File: src/rtl/apb_bridge_ctrl.sv
// -----------------------------------------------------------------------------
// apb_bridge_ctrl
//
// Sequencing controller for the APB side of an AHB-Lite to APB bridge.
// It accepts AHB-Lite single transfers and decodes which of three peripheral
// slots is the target. It then runs the two-phase APB SETUP/ACCESS sequence and
// holds the AHB master in its data phase until the APB access completes.
//
// Handshake: the AHB side uses HREADYin/HREADYOUT as its valid/ready pair.
// An address phase is taken only in a cycle where HSEL, HREADYin and a
// NONSEQ/SEQ HTRANS are all high and the address decodes to a slot. The data
// phase completes in the first cycle where HREADYOUT is high. While HREADYOUT
// is low, the address/control inputs are ignored. On the APB side,
// PSELx/PENABLE follow the standard SETUP (PSELx=1, PENABLE=0) then ACCESS
// (PSELx=1, PENABLE=1) order. Slaves are assumed zero-wait (no PREADY).
//
// Parameters:
//   ADDR_BASE  base address of peripheral slot 0
//   SLOT_BITS  log2 of each slot's size; slot k = ADDR_BASE + k*2^SLOT_BITS
//
// Ports:
//   HCLK, HRESET      clock, asynchronous active-high reset
//   HSEL, HREADYin    AHB select and bus ready
//   HTRANS, HWRITE    AHB transfer type and direction
//   HADDR, HWDATA     AHB address and write data
//   PRDATA            APB read data
//   HREADYOUT, HRESP  AHB ready (low = wait state) and response (always OKAY)
//   HRDATA            AHB read data (pass-through of PRDATA during read ACCESS)
//   PSELx             one-hot APB peripheral select
//   PENABLE, PWRITE   APB access phase and direction
//   PADDR, PWDATA     APB address and write data
// -----------------------------------------------------------------------------
module apb_bridge_ctrl #(
    parameter logic [31:0] ADDR_BASE = 32'h8000_0000,
    parameter int          SLOT_BITS = 26
) (
    input  logic        HCLK,
    input  logic        HRESET,
    input  logic        HSEL,
    input  logic        HREADYin,
    input  logic [1:0]  HTRANS,
    input  logic        HWRITE,
    input  logic [31:0] HADDR,
    input  logic [31:0] HWDATA,
    input  logic [31:0] PRDATA,
    output logic        HREADYOUT,
    output logic [1:0]  HRESP,
    output logic [31:0] HRDATA,
    output logic [2:0]  PSELx,
    output logic        PENABLE,
    output logic        PWRITE,
    output logic [31:0] PADDR,
    output logic [31:0] PWDATA
);

    localparam logic [1:0] HTRANS_NONSEQ = 2'b10;
    localparam logic [1:0] HTRANS_SEQ    = 2'b11;
    localparam logic [31:0] NUM_SLOTS    = 32'd3;

    typedef enum logic [2:0] {
        ST_IDLE    = 3'd0,
        ST_WWAIT   = 3'd1,
        ST_READ    = 3'd2,
        ST_WRITE   = 3'd3,
        ST_RENABLE = 3'd4,
        ST_WENABLE = 3'd5
    } state_t;

    state_t state;
    state_t next_state;

    // ---------------------------------------------------------------------
    // Address decode
    // ---------------------------------------------------------------------
    logic [31:0] slot_offset;
    logic [31:0] slot_num;
    logic [1:0]  slot_idx;
    logic        in_range;
    logic        valid_xfer;
    logic        can_accept;
    logic        accept;

    // The subtraction wraps for addresses below ADDR_BASE, so they produce a
    // huge slot number and fail the range check without a separate compare.
    assign slot_offset = HADDR - ADDR_BASE;
    assign slot_num    = slot_offset >> SLOT_BITS;
    assign in_range    = (slot_num < NUM_SLOTS);
    assign slot_idx    = slot_num[1:0];

    assign valid_xfer  = HSEL && HREADYin && in_range &&
                         ((HTRANS == HTRANS_NONSEQ) || (HTRANS == HTRANS_SEQ));

    // A new address phase can only be taken when the previous data phase is
    // finishing, which is exactly when HREADYOUT is high: IDLE and the ACCESS states.
    assign can_accept  = (state == ST_IDLE) || (state == ST_RENABLE) ||
                         (state == ST_WENABLE);
    assign accept      = valid_xfer && can_accept;

    // ---------------------------------------------------------------------
    // Latched transfer (address, direction, slot)
    // ---------------------------------------------------------------------
    logic [31:0] addr_q;
    logic        write_q;
    logic [1:0]  slot_q;

    // Values that the upcoming SETUP/ACCESS cycle should present: a transfer
    // accepted this cycle wins over the one already held.
    logic [31:0] addr_next;
    logic        write_next;
    logic [1:0]  slot_next;

    assign addr_next  = accept ? HADDR    : addr_q;
    assign write_next = accept ? HWRITE   : write_q;
    assign slot_next  = accept ? slot_idx : slot_q;

    always_ff @(posedge HCLK or posedge HRESET) begin
        if (HRESET) begin
            addr_q  <= '0;
            write_q <= 1'b0;
            slot_q  <= '0;
        end else if (accept) begin
            addr_q  <= HADDR;
            write_q <= HWRITE;
            slot_q  <= slot_idx;
        end
    end

    // ---------------------------------------------------------------------
    // FSM: state register
    // ---------------------------------------------------------------------
    always_ff @(posedge HCLK or posedge HRESET) begin
        if (HRESET) begin
            state <= ST_IDLE;
        end else begin
            state <= next_state;
        end
    end

    // ---------------------------------------------------------------------
    // FSM: next state and next values of the registered outputs
    // ---------------------------------------------------------------------
    logic       hready_nx;
    logic [2:0] psel_nx;
    logic       penable_nx;
    logic       load_apb;

    always_comb begin
        next_state = state;
        case (state)
            ST_IDLE: begin
                if (valid_xfer) begin
                    next_state = HWRITE ? ST_WWAIT : ST_READ;
                end
            end
            ST_WWAIT:   next_state = ST_WRITE;
            ST_READ:    next_state = ST_RENABLE;
            ST_WRITE:   next_state = ST_WENABLE;
            ST_RENABLE,
            ST_WENABLE: begin
                // Back-to-back: the master has already advanced to its next
                // address phase, so go straight into the next transfer.
                if (valid_xfer) begin
                    next_state = HWRITE ? ST_WWAIT : ST_READ;
                end else begin
                    next_state = ST_IDLE;
                end
            end
            default:    next_state = ST_IDLE;
        endcase
    end

    // Outputs are registered, so they are decoded from the state being
    // entered rather than the current one.
    always_comb begin
        hready_nx  = 1'b1;
        psel_nx    = 3'b000;
        penable_nx = 1'b0;
        load_apb   = 1'b0;
        case (next_state)
            ST_WWAIT: begin
                hready_nx = 1'b0;
            end
            ST_READ,
            ST_WRITE: begin
                hready_nx = 1'b0;
                psel_nx   = 3'b001 << slot_next;
                load_apb  = 1'b1;
            end
            ST_RENABLE,
            ST_WENABLE: begin
                psel_nx    = 3'b001 << slot_next;
                penable_nx = 1'b1;
            end
            default: begin
                hready_nx = 1'b1;
            end
        endcase
    end

    // ---------------------------------------------------------------------
    // Registered outputs
    // ---------------------------------------------------------------------
    always_ff @(posedge HCLK or posedge HRESET) begin
        if (HRESET) begin
            HREADYOUT <= 1'b1;
            PSELx     <= 3'b000;
            PENABLE   <= 1'b0;
            PWRITE    <= 1'b0;
            PADDR     <= '0;
            PWDATA    <= '0;
        end else begin
            HREADYOUT <= hready_nx;
            PSELx     <= psel_nx;
            PENABLE   <= penable_nx;
            // PADDR/PWRITE change only on entry to SETUP, so they stay stable
            // through ACCESS and keep their last values while idle.
            if (load_apb) begin
                PADDR  <= addr_next;
                PWRITE <= write_next;
            end
            // HWDATA is valid during the write data phase, i.e. in ST_WWAIT.
            if (state == ST_WWAIT) begin
                PWDATA <= HWDATA;
            end
        end
    end

    // ---------------------------------------------------------------------
    // Combinational AHB return path
    // ---------------------------------------------------------------------
    assign HRDATA = (state == ST_RENABLE) ? PRDATA : 32'h0000_0000;
    assign HRESP  = 2'b00;

    // ---------------------------------------------------------------------
    // Protocol properties
    // ---------------------------------------------------------------------
    a_psel_onehot0 : assert property (@(posedge HCLK) disable iff (HRESET)
        $onehot0(PSELx));

    a_penable_after_setup : assert property (@(posedge HCLK) disable iff (HRESET)
        PENABLE |-> (($past(PSELx) != 3'b000) && ($past(PSELx) == PSELx) &&
                     ($past(PADDR) == PADDR)));

endmodule

File: config.mk
export PLATFORM = ihp-sg13g2
export DESIGN_NAME = apb_bridge_ctrl
export DESIGN_NICKNAME = d
export VERILOG_FILES = /design/src/rtl/apb_bridge_ctrl.sv
export SDC_FILE = /design/constraint.sdc
export NUM_CORES = 1
export LEC_CHECK = 0
export ABC_AREA = 1
export BUFFER_PORTS_ARGS = -buffer_cell sg13g2_buf_2
export CELL_PAD_IN_SITES_DETAIL_PLACEMENT = 0
export CELL_PAD_IN_SITES_GLOBAL_PLACEMENT = 1
export CORE_UTILIZATION = 30
export DETAILED_ROUTE_END_ITERATION = 6
export GPL_ROUTABILITY_DRIVEN = 0
export HOLD_SLACK_MARGIN = 0.12
export PLACE_DENSITY = 0.69
export SYNTH_ARGS = -nofsm -noshare
export SYNTH_HDL_FRONTEND = slang
export SYNTH_SLANG_ARGS = --single-unit
File: constraint.sdc
create_clock -name HCLK -period 4.15 [get_ports HCLK]
set_input_delay 0.83 -clock HCLK [delete_from_list [all_inputs] [get_ports HCLK]]
set_output_delay 0.83 -clock HCLK [all_outputs]
set_load 0.02 [all_outputs]
### Word-level counts from Yosys, hierarchy flattened

Cells that the tools add are included.

* muxes and demuxes: 12
* reduce and logical (&&, ||, !) cells: 13
* order comparisons: 1
* shifts and indexed selects: 1
* add/sub/neg operators: 1
* equal/unequal tests: 12

Operator list (number)
* $mux 32: 2
* $sub 32x32->32 const B: 1
* $pmux 3 s5: 1
* $eq 3x2->1 const B: 4
* $eq 3x3->1 const B: 4
* $eq 3x1->1 const B: 2
* $lt 6x2->1 const B: 1
* $mux 2: 3
* $mux 3: 2
* $reduce_or 2->1: 3
* $eq 2x2->1 const B: 2
* $logic_and 1x1->1: 4
* $mux 1: 4
* $reduce_or 4->1: 1
* $logic_not 3->1: 1
* $logic_or 1x1->1: 3
* $reduce_or 3->1: 1
* $shl 1x2->3 const A: 1

* output and inout port bits: 104
* bits of input ports: 103
* bits in registers: 108
* word-level logic and storage cells: 50

### Logic depth before layout (Yosys ltp)

Gate-level depths: netlist of run 1.

* depth after elaboration: 9
* depth in mapped cells: 11

### Worst setup path after synthesis of run 1

Ideal clock, no wire load.

* path kind: in2out
* start: input port PRDATA[0]
* end: output port HRDATA[0]
* buffers on the path: 0
* cell stages on the path: 1
* arrival: 1.005 ns
* path slack: 2.315 ns
* path through: nor2b_1

* cells in the longest elaborated chain, start to end: 1

RTL lines
* start: declaration: RTL line 45 `input logic [31:0] PRDATA,`
* $mux 32: RTL line 231 `assign HRDATA = (state == ST_RENABLE) ? PRDATA : 32'h0000_0000;`
* end: declaration: RTL line 48 `output logic [31:0] HRDATA,`

No other way between the ends.

==> qor.txt, run 1 <==
Vias per cell: 5.091
Initial Util: 30.99%
Hold Startpoint: addr_q[28]
Max-cap violations: 0
Port bufs: 203
F_max: 0.4561 GHz
Combinational Power Share: 19.0%
Total Neg Setup Slack: 0 ns
CP Class: reg -> out
Die area: 0.04090 mm^2
Num ports: 207
Synth top area cells: dfrbpq_1 (62%), nand2_1 (9.3%), mux2_1 (6.9%)
Antenna violations before repair: 0
Final worst slack: 1.957 ns
Clock transition at path regs: 0.03 ns
Minimum clock period: 2.193 ns
Critical Path RT: 3.32 ns
CP endpoint kind: primary output
Fin util: 40.99%
VDD IR max: 3.627 mV
Worst setup SP type: register
Die Width: 202.2 um
Sequential fraction of design power: 55.2%
Synthesized area: 0.008390 mm^2
Largest net degree at the start of global routing: 17
Worst slew pin tran: 0.2961 ns
CTS tree: done
Post-synthesis cell type count: 21
Die Y: 202.2 um
# hold bufs at CTS: 0
Post CTS Setup Buffer Count: 0
Clk_skew: 0.01283 ns
Synth area leader: dfrbpq_1
Antenna-violating nets left: 0
Finish-stage setup viols: 0
Core box area: 0.02707 mm^2
Switching power of the nets: 0.7190 mW
Final hold violations: 0
Max-fanout violation count: 1
Area delta synth->final: 32.27%
CTS Buffer Depth: 2
Tcrit/Tclk final: 52.83%
CP Launch Point: PENABLE
Sequential area share after synthesis: 62.48%
Syn Inst Count: 437
Part of the power in the clock network: 25.8%
Yosys reg bits: 107
Initial drt markers: 123
Power Density: 304.2 mW/mm^2
Vias: 3477
Violated checks: fanout limit
P_int: 2.656 mW
Std-Cell Rows: 43
Leakage Power: 1072 nW
Reg-to-reg startpoint: PENABLE
Post-cts resize count: 0
Root Driver: buf_8
Most frequent cells after synthesis: dfrbpq_1 (107), nand2_1 (107), nand2_2 (48)
Tapcell count: 0
Vias in the first global route: 3970
Drt pass-1 iters: 4
Nets@finish: 783
Worst-skew pair later-pin latency: 0.30 ns
Avg WL per Cell: 27.52 um
Slew HR: 88.19%
Hold WC Path Type: reg -> reg
Clock Sinks: 107
DRC: 0
Largest fanout on the critical path: 8
Fraction of post-synthesis cell area in the top cell type by area: 62.48%
Pre-CTS WS: 1.755 ns
Synth Area per Inst: 19.20 um^2
Total CTS buffers: 17
GRT overflow: 0
Diodes inserted: 0
Switch share: 21.30%
Synth Warn #: 1
Hpwl dp: 15.57 mm
Final wirelength: 18.80 mm
First-pass GRT wire length: 28.97 mm
GRT Overall Usage: 6.214%
CTS HTree Levels: 4
RSZ-0062 raised after global routing: false
Worst Path Arrival: 1.36 ns
Final Max Tran Viols: 0
Share of layout cells above drive strength 1: 40.56%
Status: complete, but fails checks
Most used DFF post-synth: dfrbpq_1
==> cell type report <==
class	count	area, um^2
clock inverters	5	27.22
tie cells	2	14.52
inverters	17	99.79
multi-input cells	286	2789
clock buffers	17	749.3
fillers	1671	15980
flip-flops and latches	107	5242
repair buffers	249	2175
==> kinds of logic after synthesis <==
family                 Yosys count  share of synthesized area [%]
flip-flops                     107                          62.48
multiplexers                    32                          6.920
other                            1                        0.08651
buffers and inverters           43                          4.196
AO/OA/AOI/OAI                    9                         0.9732
AND/OR/NAND/NOR                245                          25.35
==> placed cells by master, fill, tap and decap left out, drive strengths merged <==
cell type / instances
nand3: 34
nand2: 155
nor2: 12
nand3b: 1
dfrbpq: 107
tielo: 2
nor3: 1
nor2b: 41
nand2b: 1
o21ai: 7
buf: 266
mux2: 32
a21oi: 2
inv: 22
==> worst max-delay path: stages (launching register included) <==
cell	delay, ns
dfrbpq_1	0.23
nand3b_1	0.27
buf_1	0.20
buf_1	0.16
nor2b_1	0.08
buf_2	0.12
==> state kept, by name (all words and copies together), names as in the netlist <==
signal,flops
HREADYOUT,1
PADDR,32
PENABLE,1
PSELx,3
PWDATA,32
PWRITE,1
addr_q,32
slot_q,2
state,2
write_q,1
==> through the flow <==
step | area (um^2) | total power, mW | hold slack [ns] | instances
global placement | 10320 | 2.530 | 0.2664 | 661
global route | 11100 | 3.514 | 0.2906 | 683
finish | 11100 | 3.376 | 0.2766 | 683
CTS | 11100 | 3.418 | 0.2784 | 683
floorplan | 8397 | 2.232 | 0.2553 | 438
detailed placement | 10320 | 2.537 | 0.2688 | 661
==> routing by layer <==
layer	wire length (um)	track usage, %
Metal2	9880	14.89
Metal3	8862	10.42
Metal4	52	0
Metal5	0	0
==> power by group through the flow <==
stage | Clock [mW] | Sequential, mW | Combinational (mW)
CTS | 0.891 | 1.87 | 0.656
floorplan | 0 | 2.00 | 0.231
global route | 0.927 | 1.89 | 0.696
global placement | 0 | 1.88 | 0.650
detailed placement | 0 | 1.88 | 0.655
finish | 0.870 | 1.86 | 0.641
==> worst paths after layout <==
path / slack (ns) / cells past startpoint / to
worst max-delay path: 1.96 / 5 / HRDATA[16]
worst min-delay path: 0.28 / 1 / addr_q[28]
worst max register to register: 2.44 / 11 / PADDR[3]
worst min register to register: 0.28 / 1 / addr_q[28]
max in group asynchronous: 2.46 / 5 / addr_q[24]
min in group asynchronous: 0.92 / 2 / PADDR[4]
Note: power is estimated with default switching activity, not from simulation.
==> inputs of run 2 (changes only) <==
--- a/config.mk
+++ b/config.mk
@@ -13,7 +13,7 @@
 export DETAILED_ROUTE_END_ITERATION = 6
 export GPL_ROUTABILITY_DRIVEN = 0
 export HOLD_SLACK_MARGIN = 0.12
-export PLACE_DENSITY = 0.69
+export PLACE_DENSITY = 0.72
 export SYNTH_ARGS = -nofsm -noshare
 export SYNTH_HDL_FRONTEND = slang
 export SYNTH_SLANG_ARGS = --single-unit
==> constraint.sdc (replaced) <==
create_clock -name HCLK -period 2 [get_ports HCLK]
set_input_delay 0.4 -clock HCLK [delete_from_list [all_inputs] [get_ports HCLK]]
set_output_delay 0.4 -clock HCLK [all_outputs]
set_load 0.02 [all_outputs]
==> run 2 against run 1 <==
- routed wire length barely moved
- the run still ends with fanout limit unresolved
- critical path type unchanged
- clock skew fell by 0.011 ns
- setup slack got worse by 1.6 ns
- cell count rose by 1.6%
- critical endpoint is now HRDATA[9]
- highest routed layer unchanged
- first-iteration DRC count fell by 6.5%
==> qor.txt, run 2 (synthesis gave the netlist of run 1 again) <==
Worst-skew pair later-pin latency: 0.29 ns (about the same)
Antenna violations before repair: 0 (unchanged)
Reg-to-reg startpoint: PENABLE
CTS HTree Levels: 4 (unchanged)
Hold WC Path Type: reg -> reg
Total Neg Setup Slack: 0 ns (unchanged)
Final std cells w/o fill: 694 (+1.6%)
Vias: 3602 (+3.6%)
Port bufs: 203 (unchanged)
Largest fanout on the critical path: 8 (unchanged)
Hpwl dp: 15.43 mm (-0.91%)
CP endpoint kind: primary output
Placed cells: 672 (+1.7%)
Leakage Power: 1066 nW (-0.58%)
Antenna-violating nets left: 0 (unchanged)
Root Driver: buf_8
Clk_skew: 0.002317 ns (-0.01051 ns)
Total CTS buffers: 17 (unchanged)
Tapcell count: 0 (unchanged)
Std-Cell Rows: 43 (unchanged)
Vias in the first global route: 3999 (+0.73%)
Status: complete, but fails checks
Commonest non-fill, non-tap cell in the layout: buf_2
GRT overflow: 0 (unchanged)
Area delta synth->final: 33.46%
Clock Sinks: 107 (unchanged)
Clock transition at path regs: 0.03 ns (about the same)
Post CTS Setup Buffer Count: 0 (unchanged)
CP Class: reg -> out
Core box area: 0.02707 mm^2 (unchanged)
Max-cap violations: 0 (unchanged)
GRT Overall Usage: 6.141% (-0.073 points)
Placed cell area: 0.01042 mm^2 (+0.97%)
CP Launch Point: state[1]
Worst Path Arrival: 1.25 ns (-0.11 ns)
Critical Path RT: 1.60 ns (-1.72 ns)
Nets@finish: 794 (+1.4%)
Initial Util: 30.99% (unchanged)
Biggest regs: PADDR x32, PWDATA x32, addr_q x32
Post-cts resize count: 0 (unchanged)
Hold Startpoint: addr_q[30]
RSZ-0062 raised after global routing: false
Worst slew pin tran: 0.3182 ns (+0.02210 ns)
F_max: 0.6049 GHz
Vias per cell: 5.190 (+2.0%)
Finish-stage setup viols: 0 (unchanged)
Fin util: 41.36% (+0.37 points)
Tcrit/Tclk final: 82.65%
Max-fanout violation count: 1 (unchanged)
Die Y: 202.2 um (unchanged)
Commonest non-fill, non-tap cells in the layout: buf_2 (209), dfrbpq_1 (107), nand2_1 (107), buf_1 (50), nand2_2 (48)
Slew HR: 87.31% (-0.88 points)
CTS Buffer Depth: 2 (unchanged)
Drt pass-1 iters: 4 (unchanged)
First-pass GRT wire length: 28.61 mm (-1.2%)
# hold bufs at CTS: 0 (unchanged)
Final instance area: 0.01120 mm^2 (+0.90%)
Violated checks: fanout limit
VDD IR max: 18.95 mV (+420%)
Die Width: 202.2 um (unchanged)
Final hold violations: 0 (unchanged)
Largest net degree at the start of global routing: 17 (unchanged)
Die area: 0.04090 mm^2 (unchanged)
CTS tree: done
Initial drt markers: 115 (-6.5%)
Worst setup SP type: register
Power Density: 626.4 mW/mm^2 (+110%)
Final Max Tran Viols: 0 (unchanged)
Minimum clock period: 1.653 ns
Num ports: 207 (unchanged)
Share of layout cells above drive strength 1: 41.07% (+0.51 points)
Final wirelength: 18.79 mm (about the same)
DRC: 0 (unchanged)
Avg WL per Cell: 27.07 um (-1.6%)
Diodes inserted: 0 (unchanged)
run 2: changes by cell type in the layout (fill, tap and decap cells not counted), sizes merged:
cell,change
buf,+11
run 2: worst max-delay path, stage by stage, from the launching register on:
cell and delay [ns]:
dfrbpq_1 0.20, inv_1 0.05, nand3b_1 0.28, buf_1 0.21
nor2b_1 0.09, buf_2 0.12
run 2: per-stage QoR:
stage	total power, mW	setup WS (ns)	hold slack (ns)
after detailed placement	5.270	0.3630	0.2693
after global routing	7.288	0.1776	0.2594
final	7.014	0.3469	0.2759
after global placement	5.249	0.3972	0.2660
after floorplan	4.621	0.4554	0.2553
after CTS	7.099	0.3169	0.2638
run 2: worst paths after layout:
path | depth (start not counted) | to | slack [ns]
max | 5 | HRDATA[9] | 0.35
min | 1 | addr_q[30] | 0.28
max reg2reg | 10 | PADDR[6] | 0.63
min reg2reg | 1 | addr_q[30] | 0.28
max in group asynchronous | 4 | PADDR[9] | 1.16
min in group asynchronous | 2 | PWDATA[14] | 0.38
run 2: final cells by class:
| cell class | count | area (um^2) |
|---|---|---|
| Fill cell | 1675 | 15880 |
| Sequential cell | 107 | 5242 |
| Multi-Input combinational cell | 286 | 2789 |
| Timing Repair Buffer | 260 | 2273 |
| Clock buffer | 17 | 749.3 |
| Inverter | 17 | 101.6 |
| Clock inverter | 5 | 27.22 |
| Tie cell | 2 | 14.52 |
run 2: power breakdown:
group          internal, mW  total (mW)  switching [mW]
registers              3.69        3.87           0.187
clock network          1.20        1.81           0.600
logic                 0.624        1.33           0.710
total                  5.52        7.01            1.50
run 2: metal layers:
layer / routed length, um / track usage, % / vias up
Metal5: 0 / 0 / -
Metal4: 105 / 0 / 0
Metal3: 8996 / 10.49 / 25
Metal2: 9688 / 14.47 / 1602
Metal1: - / - / 1975
==> inputs of run 3 (changes only) <==
--- a/config.mk
+++ b/config.mk
@@ -13,7 +13,7 @@
 export DETAILED_ROUTE_END_ITERATION = 6
 export GPL_ROUTABILITY_DRIVEN = 0
 export HOLD_SLACK_MARGIN = 0.12
-export PLACE_DENSITY = 0.72
+export PLACE_DENSITY = 0.69
 export SYNTH_ARGS = -nofsm -noshare
 export SYNTH_HDL_FRONTEND = slang
 export SYNTH_SLANG_ARGS = --single-unit
==> constraint.sdc (replaced) <==
create_clock -name HCLK -period 1.7 [get_ports HCLK]
set_input_delay 0.34 -clock HCLK [delete_from_list [all_inputs] [get_ports HCLK]]
set_output_delay 0.34 -clock HCLK [all_outputs]
set_load 0.02 [all_outputs]
==> run 3 against run 2 <==
- the flow still finishes with violations (fanout limit)
- sequential power is 18% higher
- critical path depth is 1 higher
- non-clock buffer count down 2
- utilization about the same
- die area is the same
- cell count down 0.29%
- setup slack got worse by 0.18 ns
- register-to-register slack worse by 0.18 ns
- design area hardly changed
- power up 18%
- clock-buffer cell count is the same
- largest cell class unchanged
==> qor.txt, run 3 (synthesis gave the netlist of run 1 again) <==
Vias: 3611 (+0.25%)
Power Density: 738.3 mW/mm^2 (+18%)
CP endpoint kind: primary output
Metal2 usage: 15.34% (+0.87 points)
Tapcell count: 0 (unchanged)
Critical Path Stages: 6 (+1)
CTS tree: done
Largest fanout on the critical path: 8 (unchanged)
GRT overflow: 0 (unchanged)
Crit-path most repeated cell: buf_1
CP Class: reg -> out
Die Y: 202.2 um (unchanged)
Minimum clock period: 1.531 ns
Clk_skew: 0.003453 ns (+0.001136 ns)
Metal4 Use GR: 0% (unchanged)
Layout fillers: 1660 (-0.90%)
Antenna-violating nets left: 0 (unchanged)
Share of layout cells above drive strength 1: 42.05% (+0.99 points)
Part of the power in the clock network: 25.7% (about the same)
Final wirelength: 19.57 mm (+4.1%)
Worst setup SP type: register
Port bufs: 203 (unchanged)
VDD IR max: 4.170 mV (-78%)
Drt pass-1 iters: 4 (unchanged)
Biggest regs: PADDR x32, PWDATA x32, addr_q x32
Critical Path RT: 1.36 ns (-0.24 ns)
Sequential fraction of design power: 55.1% (about the same)
Post CTS Setup Buffer Count: 0 (unchanged)
Worst path cell trace: inv_1, nand3b_1, buf_1, buf_1, nor2b_1, buf_2
DRC: 0 (unchanged)
Total Neg Setup Slack: 0 ns (unchanged)
Area delta synth->final: 33.52% (about the same)
Placed cells: 670 (-0.30%)
Commonest non-fill, non-tap cell in the layout: buf_2
P_int: 6.493 mW (+18%)
Core box area: 0.02707 mm^2 (unchanged)
# hold bufs at CTS: 0 (unchanged)
Vias per cell: 5.218 (+0.54%)
Final hold violations: 0 (unchanged)
Diodes inserted: 0 (unchanged)
Vias in the first global route: 4050 (+1.3%)
Std-Cell Rows: 43 (unchanged)
Status: complete, but fails checks
Total CTS buffers: 17 (unchanged)
Switching power of the nets: 1.776 mW (+19%)
Hold depth: 3 (+2)
Slew HR: 90.43% (+3.1 points)
Violated checks: fanout limit
Final std cells w/o fill: 692 (-0.29%)
Worst path top cell family by delay: buffers and inverters
Hpwl dp: 16.04 mm (+3.9%)
Nets@finish: 792 (-0.25%)
Reg-to-reg startpoint: PENABLE
Initial Util: 30.99% (unchanged)
Worst-skew pair later-pin latency: 0.30 ns (about the same)
Largest net degree at the start of global routing: 17 (unchanged)
Top Usage Layer GRT: Metal2
Clock Sinks: 107 (unchanged)
Worst slew pin tran: 0.2399 ns (-0.07831 ns)
Initial drt markers: 159 (+38%)
RSZ-0062 raised after global routing: false
Max-cap violations: 0 (unchanged)
Die area: 0.04090 mm^2 (unchanged)
Combinational Power Share: 19.2% (+0.2 points)
First-pass GRT wire length: 29.79 mm (+4.1%)
Finish-stage setup viols: 0 (unchanged)
CP Launch Point: state[1]
Clock transition at path regs: 0.03 ns (about the same)
Final Max Tran Viols: 0 (unchanged)
FF-to-FF End: PWDATA[30]
Die Width: 202.2 um (unchanged)
Worst Path Arrival: 1.19 ns (-0.06 ns)
Num ports: 207 (unchanged)
Hold WC Path Type: in -> reg
Avg WL per Cell: 28.27 um (+4.4%)
Worst Reg-to-Reg Cells: 7 (-3)
Switch share: 21.48% (+0.13 points)
GR Util Metal3: 11.07% (+0.58 points)
R2r setup slk: 0.45 ns (-0.18 ns)
CTS HTree Levels: 4 (unchanged)
Slowest CP cell: dfrbpq_1
Max-fanout violation count: 1 (unchanged)
F_max: 0.6530 GHz
CTS Buffer Depth: 2 (unchanged)
FF+latch area: 0.005242 mm^2 (unchanged)
Root Driver: buf_8
GRT Overall Usage: 6.497% (+0.36 points)
Buf/Inv on CP: 4 (+1)
Leakage Power: 1065 nW (about the same)
Worst Setup EP: HRDATA[3]
Commonest non-fill, non-tap cells in the layout: buf_2 (215), dfrbpq_1 (107), nand2_1 (107), nand2_2 (48), buf_1 (42)
Area occupied by multi-input gates: 0.002789 mm^2 (unchanged)
Crit-path max cell delay: 0.20 ns (-0.08 ns)
Tcrit/Tclk final: 90.08%
Antenna violations before repair: 0 (unchanged)
-- run 3: cell types whose count changed in the layout (fill, tap and decap cells not counted), sizes merged --
cell	change
buf	-2
-- run 3: cell type report --
class	count	share of cell area (%)
Timing Repair Buffer	258	20.34
Multi-Input combinational cell	286	24.89
Inverter	17	0.9070
Clock inverter	5	0.2430
Sequential cell	107	46.79
Clock buffer	17	6.689
Tie cell	2	0.1296
-- run 3: metrics by stage --
stage                     power (mW)  hold WS, ns  util (%)  setup slack (ns)  instance area, um^2
after floorplan                5.436       0.2553         -            0.2154                 8399
after global placement         6.187       0.2667     38.50            0.2844                10420
after detailed placement       6.213       0.2695     38.50            0.2710                10420
after CTS                      8.371       0.1874     41.37            0.1042                11200
after global routing           8.603       0.1961     41.38           0.02295                11200
final                          8.270       0.2131     41.38            0.1687                11200
-- run 3: power groups by stage --
stage	Combinational, mW	Sequential, mW	Clock (mW)
floorplan	0.563	4.87	0
global placement	1.60	4.59	0
detailed placement	1.62	4.59	0
CTS	1.62	4.57	2.18
global route	1.72	4.61	2.27
finish	1.58	4.56	2.13
-- run 3: worst min path at each step --
| stage | from | endpoint |
|---|---|---|
| finish | HADDR[25] | addr_q[25] |
| detailed placement | addr_q[28] | addr_q[28] |
| floorplan | addr_q[28] | addr_q[28] |
| CTS | HADDR[25] | addr_q[25] |
| global route | HADDR[2] | addr_q[2] |
| global placement | addr_q[30] | addr_q[30] |
-- run 3: what timing repair did --
| item | CTS | global route |
|---|---|---|
| hold endpoints to repair | 0 | 0 |
| endpoints found under the setup margin | 0 | 1 |
| gates resized for setup | 0 | 1 |
-- run 3: routing by layer --
layer / routed length [um] / vias to the layer above
Metal1: - / 1964
Metal2: 10160 / 1624
Metal3: 9336 / 23
Metal4: 74 / 0
Metal5: 0 / -
-- run 3: worst min-delay path, stage by stage --
cell	delay, ns
buf_2	0.06
nand2_2	0.03
nand2_2	0.05
